--- src/rtl/pc_fetch_ctrl.sv ---
// Fetch sequencer: owns the PC, issues instruction-memory requests and hands
// each accepted instruction, tagged with its PC, to decode.
module pc_fetch_ctrl #(
  parameter int unsigned              ADDR_W    = 32,
  parameter int unsigned              DATA_W    = 32,
  parameter logic        [ADDR_W-1:0] RESET_VEC = '0,
  parameter logic        [ADDR_W-1:0] INC       = ADDR_W'(1)
) (
  input  logic              clk,
  input  logic              rst,
  input  logic              stall,
  input  logic              redirect_valid,
  input  logic [ADDR_W-1:0] redirect_target,
  input  logic              halt,
  input  logic              imem_ack,
  input  logic [DATA_W-1:0] imem_rdata,
  output logic              imem_req,
  output logic [ADDR_W-1:0] imem_addr,
  output logic [ADDR_W-1:0] pc_out,
  output logic              instr_valid,
  output logic [DATA_W-1:0] instr,
  output logic [ADDR_W-1:0] instr_pc,
  output logic [31:0]       fetch_count,
  output logic              halted
);

  typedef enum logic [1:0] {
    BOOT   = 2'd0,
    RUN    = 2'd1,
    HALTED = 2'd2
  } state_t;

  state_t              state_q, state_d;
  logic [ADDR_W-1:0]   pc_q, pc_d;
  logic                instr_valid_q, instr_valid_d;
  logic [DATA_W-1:0]   instr_q, instr_d;
  logic [ADDR_W-1:0]   instr_pc_q, instr_pc_d;
  logic [31:0]         fetch_count_q, fetch_count_d;
  logic                halted_q, halted_d;
  logic                accept;

  // Request only depends on state and stall; halt/redirect merely veto acceptance.
  assign imem_req = (state_q == RUN) && !stall;
  assign accept   = imem_req && imem_ack && !redirect_valid && !halt;

  always_comb begin
    state_d       = state_q;
    pc_d          = pc_q;
    instr_valid_d = 1'b0;
    instr_d       = instr_q;
    instr_pc_d    = instr_pc_q;
    fetch_count_d = fetch_count_q;
    unique case (state_q)
      BOOT: state_d = RUN;
      RUN: begin
        if (halt) begin
          state_d = HALTED;
        end else if (redirect_valid) begin
          pc_d = redirect_target;
        end else if (accept) begin
          instr_valid_d = 1'b1;
          instr_d       = imem_rdata;
          instr_pc_d    = pc_q;
          pc_d          = pc_q + INC;
          fetch_count_d = fetch_count_q + 32'd1;
        end
      end
      HALTED: state_d = HALTED;
      default: state_d = BOOT;
    endcase
    halted_d = (state_d == HALTED);
  end

  always_ff @(posedge clk) begin
    if (rst) begin
      state_q       <= BOOT;
      pc_q          <= RESET_VEC;
      instr_valid_q <= 1'b0;
      instr_q       <= '0;
      instr_pc_q    <= '0;
      fetch_count_q <= '0;
      halted_q      <= 1'b0;
    end else begin
      state_q       <= state_d;
      pc_q          <= pc_d;
      instr_valid_q <= instr_valid_d;
      instr_q       <= instr_d;
      instr_pc_q    <= instr_pc_d;
      fetch_count_q <= fetch_count_d;
      halted_q      <= halted_d;
    end
  end

  assign imem_addr   = pc_q;
  assign pc_out      = pc_q;
  assign instr_valid = instr_valid_q;
  assign instr       = instr_q;
  assign instr_pc    = instr_pc_q;
  assign fetch_count = fetch_count_q;
  assign halted      = halted_q;

endmodule

--- config.mk ---
export PLATFORM = asap7
export DESIGN_NAME = pc_fetch_ctrl
export DESIGN_NICKNAME = d
export VERILOG_FILES = /design/src/rtl/pc_fetch_ctrl.sv
export SDC_FILE = /design/constraint.sdc
export NUM_CORES = 1
export LEC_CHECK = 0
export BUFFER_PORTS_ARGS = -buffer_cell BUFx3_ASAP7_75t_R
export CAP_MARGIN = 20
export CORE_MARGIN = 0.75
export CORE_UTILIZATION = 47
export CORNER = BC
export CTS_CLUSTER_DIAMETER = 20
export CTS_CLUSTER_SIZE = 28
export DETAILED_ROUTE_END_ITERATION = 12
export GPL_TIMING_DRIVEN = 0
export PLACE_DENSITY_LB_ADDON = 0.12
export RECOVER_POWER = 25
export SYNTH_ARGS = -nofsm -noshare
export SYNTH_HDL_FRONTEND = slang
export SYNTH_SLANG_ARGS = --single-unit
--- constraint.sdc ---
# times in ps, capacitances in fF
create_clock -name clk -period 260 [get_ports clk]
set_input_delay 52 -clock clk [delete_from_list [all_inputs] [get_ports clk]]
set_output_delay 52 -clock clk [all_outputs]
set_load 1 [all_outputs]
==> metrics, run 1 <==
xor/xnor share of the synthesized area=0.6217%; largest net degree at the start of global routing=17; R2R Setup Slk=roughly 31 ps; max-slew violation count=0; largest family of logic cells by synthesized area=simple AND/OR/NAND/NOR gates; Setup Skew=roughly 4.5 ps; CP Launch Point=fetch_count[12]; CTS clock-pin slew for the worst setup and hold paths=13 ps; critical path type=flop to flop; sequential share of the synthesized area=between 30% and 40%; post-synth net total=930; Worst Setup End Kind=flop; M3 wire len=about 1300 microns; CTS Hold Bufs=0; Worst EP required=317 ps; multi-input logic area=51.47 sq um; Cell Rows=54; Die Width=about 16 microns; Final TNS setup=0 ps; Post-CTS Setup Inserts=0; net switching power=458.6 uW; Period Utilization, post-route=87.94%; total track usage=12.20%; max cap viols=0; Fillers=1,294; Compound-Gate Fraction of Synth Area=a little under a quarter; simple-gate portion of the synthesized area=25.36%; Post-synth ARST share=0%; Data arrival, critical path=approximately 290 ps; Hold Fails Final Rpt=0; Synth area leader=DFFHQNx1; post-synth top area share=37.02%; Yosys reg bits=131; H-tree Lvls=4; TritonCTS clock tree=built; Syn Area/Cell=0.1200 sq um; placed cell area=approximately 130 sq um; DRT iter0 DRCs=186; Fmax=4374 MHz; Clk pwr share=50.8%; Max clock buf depth=2; Worst Tran Pin Value=between 70 and 80 ps; CTS root buf=BUFx4; Via-to-Cell Ratio=7.328; Pre-antenna DRT Iters=4; Final min period=228.6 ps; Die H=around 16 microns; leakage power=89.85 nW; DRC viols=0; Finished Layout Cells=1,230; register area=38.20 sq um; Initial Util=47.83%; share of cells above drive strength 1=43.85%; R2R cell count=6; most frequent cells after synthesis=INVx1, DFFHQNx1, OR3x1, BUFx2, OA211x2; Warnings, synthesis=1; Sink Count=131; worst reg2reg endpoint=fetch_count[25]; WL M2=just over 1000 microns; final wirelength=2691 microns; TritonCTS buffer count=17; vias=between 9,000 and 10,000; Power per Cell Area=15,420 mW/mm^2; PnR Total Power=2.038 mW; final net count=1,179; Seq pwr share=39.1%; placed insts=about 1,200; Final GP Congestion=around 0.6; most numerous cell in the Yosys netlist=INVx1; I/O Buffers=230; Synth Flop Type=DFFHQNx1; post-synthesis adder-cell area fraction=0%; Layout area overhead=28.09%; Max FO, Critical Path=10; Synth cell types=32; vias in the first global route=8,083; Clock Latency Late Sink=63 ps; peak supply drop=6838 uV; ant diodes=0; unrepaired setup endpoints after global routing=no; hold path endpoint=imem_addr[7]; # IOs=233; wire length per cell=2.188 microns; final setup violation count=0; detailed placement HPWL=about 2000 microns; switching part of the total power=22.50%; core area=215.7 sq um; synth top area cells=DFFHQNx1, OR3x1, OA211x2, BUFx2, INVx1; CP startpoint kind=flop; total grt overflow=0; Combinational Power Share=10.1%; CTS resizes=0; fin area=132.2 sq um; max_slew headroom=75.35%; die area=between 200 and 300 sq um; Cells after Synth=860; hold-critical path depth=3; worst hold path class=input pin to flop; status=finished, final reports clean; hold path start=redirect_target[7]; Cell Area, Synth=approximately 100 sq um; Detail Route Antenna Nets=0; first-pass GRT wire length=4117 microns; r2r startpoint=fetch_count[12]; M4 wire length=roughly 270 microns; internal power=1.580 mW
[state kept, by name, indices dropped and copies added (netlist names)]
name	count
instr_valid	1
instr_pc	32
imem_addr	32
instr	32
state_q	2
fetch_count	32
[metrics by stage]
stage	util, %	hold slack [ps]	setup WS, ps
floorplan	-	39.83	35.73
global placement	58.62	42.68	13.56
detailed placement	58.62	42.79	12.12
CTS	61.72	5.302	33.65
global route	61.27	4.674	27.70
finish	61.27	7.036	31.37
[routing by layer]
metal,vias up,share of wire [%],GRT usage (%)
M1,3471,-,-
M7,-,0,0
M2,4748,38,28.27
M6,0,0,0
M5,0,5.6,4.545
M4,162,10,3.378
M3,633,46,23.62
[kinds of logic after synthesis]
kind of cell / count (synthesis)
buf+inv: 242
xor+xnor: 4
simple gates: 279
flops: 131
compound gates: 204
[placed cells by master, fill, tap and decap left out, types with 3 or more instances in the layout]
master / count
OR2x2: 15
AO22x1: 3
BUFx3: 166
AND4x1: 4
AND3x1: 33
OAI21x1: 16
OR3x1: 107
AO31x2: 11
BUFx24: 5
OA21x2: 19
NOR3x1: 7
INVx1: 148
OR5x1: 18
BUFx10: 16
NAND2x1: 17
BUFx4f: 4
AO32x1: 7
XNOR2x2: 4
DFFHQNx1: 131
NOR2x1: 22
AND5x1: 3
AND2x2: 14
OA211x2: 70
BUFx2: 156
OR4x1: 37
AO21x1: 46
AOI221x1: 8
AOI211x1: 4
AOI21x1: 15
INVx3: 3
[worst max path at each step]
stage | slack, ps | to | cells after the start
global placement | 14 | fetch_count[24] | 7
detailed placement | 12 | fetch_count[27] | 7
floorplan | 36 | fetch_count[24] | 7
global route | 28 | pc_out[0] | 3
finish | 31 | fetch_count[25] | 6
CTS | 34 | pc_out[0] | 3
[worst max-delay path, cell delays in order (launching register included)]
cell and delay (ps):
DFFHQNx1 51, OR5x1 43, OR3x1 23, OR4x1 29, BUFx2 25, OR5x1 35
AND3x1 13
[power groups by stage]
stage	registers [mW]	clock network (mW)	logic (mW)
after floorplan	0.819	0	0.124
after global placement	0.820	0	0.209
after detailed placement	0.820	0	0.209
after CTS	0.797	1.04	0.210
after global routing	0.797	1.07	0.216
final	0.797	1.04	0.207
[layout make-up]
| class | count | area share [%] |
|---|---|---|
| tap | 108 | 2.383 |
| multi-input combinational | 487 | 38.94 |
| buffer | 94 | 5.328 |
| clock inverter | 5 | 0.3309 |
| clock buffer | 27 | 4.732 |
| sequential | 131 | 28.90 |
| timing repair buffer | 230 | 14.48 |
| inverter | 148 | 4.898 |
Power figures use the tool's default switching activity.
==> inputs of run 2 (changes only) <==
--- a/config.mk
+++ b/config.mk
@@ -14,6 +14,7 @@
 export CTS_CLUSTER_SIZE = 28
 export DETAILED_ROUTE_END_ITERATION = 12
 export GPL_TIMING_DRIVEN = 0
+export HOLD_SLACK_MARGIN = 15.0
 export PLACE_DENSITY_LB_ADDON = 0.12
 export RECOVER_POWER = 25
 export SYNTH_ARGS = -nofsm -noshare
==> run 2 against run 1 <==
Compared with the run above: sequential power is essentially flat; sequential share of layout area shrank 0.36 points; global-route usage grew 0.055 points; clock skew shrank 0.55 ps; non-clock buffer count grew 23; total power grew 0.38%; combinational power grew 3%; wire length grew 0.37%; core utilization grew 0.78 points; critical path type unchanged; highest routed layer unchanged.
==> metrics, run 2 (same netlist as run 1, synthesis figures left out) <==
Sink Count=~130; final wirelength=2701 microns; Max clock buf depth=2; total grt overflow=0; internal power=roughly 1.6 mW; M3 wire len=1269 microns; placed cell area=126.5 sq um; commonest cells after routing, fill and taps aside=BUFx2, BUFx3, INVx1; CTS root buf=BUFx4; I/O Buffers=230; vias in the first global route=between 8,000 and 9,000; H-tree Lvls=4; switching part of the total power=between 20 and 25%; vias=roughly 9,000; Final GP Congestion=~0.6; Fillers=~1,300; Cell Rows=54; total track usage=between 10% and 20%; share of cells above drive strength 1=44.98%; kind of cell adding the most delay to the critical path=simple AND/OR/NAND/NOR gates; CTS resizes=0; Seq pwr share=38.9%; Initial Util=between 40 and 50%; WL M2=1027 microns; core area=between 200 and 250 sq um; Via-to-Cell Ratio=7.250; DRT iter0 DRCs=202; Die Width=16.32 microns; Final TNS setup=0 ps; final net count=1,202; max cap viols=0; net switching power=460.5 uW; # IOs=233; Detail Route Antenna Nets=0; ant diodes=0; peak supply drop=6327 uV; CP bufs+invs=3; final worst-path setup slack=19.52 ps; dpl ws=12.12 ps; wire length per cell=2.156 microns; unrepaired setup endpoints after global routing=no; first-pass GRT wire length=4146 microns; worst stage delay on the critical path=approximately 38 ps; TritonCTS buffer count=17; commonest non-fill, non-tap cell in the layout=BUFx2; Clock Latency Late Sink=approximately 62 ps; fin area=133.8 sq um; TritonCTS clock tree=built; Worst Tran Pin Value=78.85 ps; die area=266.2 sq um; Fmax=4158 MHz; Post-CTS Setup Inserts=0; final setup violation count=0; Clk pwr share=50.6%; Pre-antenna DRT Iters=4; Final min period=between 200 and 250 ps; CTS clock-pin slew for the worst setup and hold paths=12 ps; critical path type=flop to flop; Util after Layout=62.04%; Max FO, Critical Path=10; CP Cell Sequence=BUFx6f, OR4x2, OR3x2, BUFx3, OR5x1, OAI21x1, AOI211x1, BUFx2; Data arrival, critical path=297 ps; Hold Worst Slack=17.63 ps; Die H=16.32 microns; PnR Total Power=around 2.0 mW; Power per Cell Area=15,290 mW/mm^2; Setup Skew=between 3 and 4 ps; DRC viols=0; M4 wire length=263 microns; largest net degree at the start of global routing=17; R2R Setup Slk=20 ps; max_slew headroom=75.36%; Worst EP required=317 ps; max-slew violation count=0; placed insts=roughly 1,200; Worst Setup End Kind=flop; Period Utilization, post-route=92.49%; status=finished, final reports clean; critical path's slowest cell=OR4x2; Finished Layout Cells=1,253; CP startpoint kind=flop; Layout area overhead=29.72%; worst hold path class=input pin to flop; detailed placement HPWL=2006 microns; Hold Fails Final Rpt=0; leakage power=~91 nW; Combinational Power Share=10.5%
-- run 2: power groups by stage --
stage / clock network (mW) / logic, mW / registers [mW]
after floorplan: 0 / 0.124 / 0.819
after global placement: 0 / 0.209 / 0.820
after detailed placement: 0 / 0.209 / 0.820
after CTS: 1.04 / 0.217 / 0.797
after global routing: 1.07 / 0.224 / 0.797
final: 1.04 / 0.214 / 0.797
-- run 2: area by class of cell --
| type | instances | area [sq um] | share of cell area, % |
|---|---|---|---|
| multi-input combinational | 487 | 51.47 | 38.45 |
| sequential | 131 | 38.20 | 28.54 |
| timing repair buffer | 253 | 20.82 | 15.56 |
| buffer | 94 | 7.042 | 5.261 |
| inverter | 148 | 6.474 | 4.837 |
| clock buffer | 27 | 6.255 | 4.673 |
| tap | 108 | 3.149 | 2.353 |
| clock inverter | 5 | 0.4374 | 0.3268 |
-- run 2: per-layer routing --
metal	part of all wire [%]	track usage, %
M5	5.2	4.314
M2	38	28.46
M6	0	0
M4	9.7	3.199
M7	0	0
M3	47	24.01
-- run 2: path summary, 6_finish.rpt --
path	endpoint	cells past startpoint	start
hold / removal	imem_addr[4]	4	redirect_target[4]
setup reg to reg	imem_addr[21]	8	imem_addr[4]
hold reg to reg	instr_pc[22]	1	instr_pc[22]
setup / recovery	imem_addr[21]	8	imem_addr[4]
-- run 2: repair_timing --
| action | CTS | global route |
|---|---|---|
| hold buffers | 22 | 1 |
| endpoints found under the setup margin | 0 | 0 |
| hold endpoints to repair | 20 | 1 |
-- run 2: tightest hold or removal path, stage by stage --
cell and delay (ps):
BUFx3 9, AO22x1 14, NAND2x1 7, AOI21x1 7
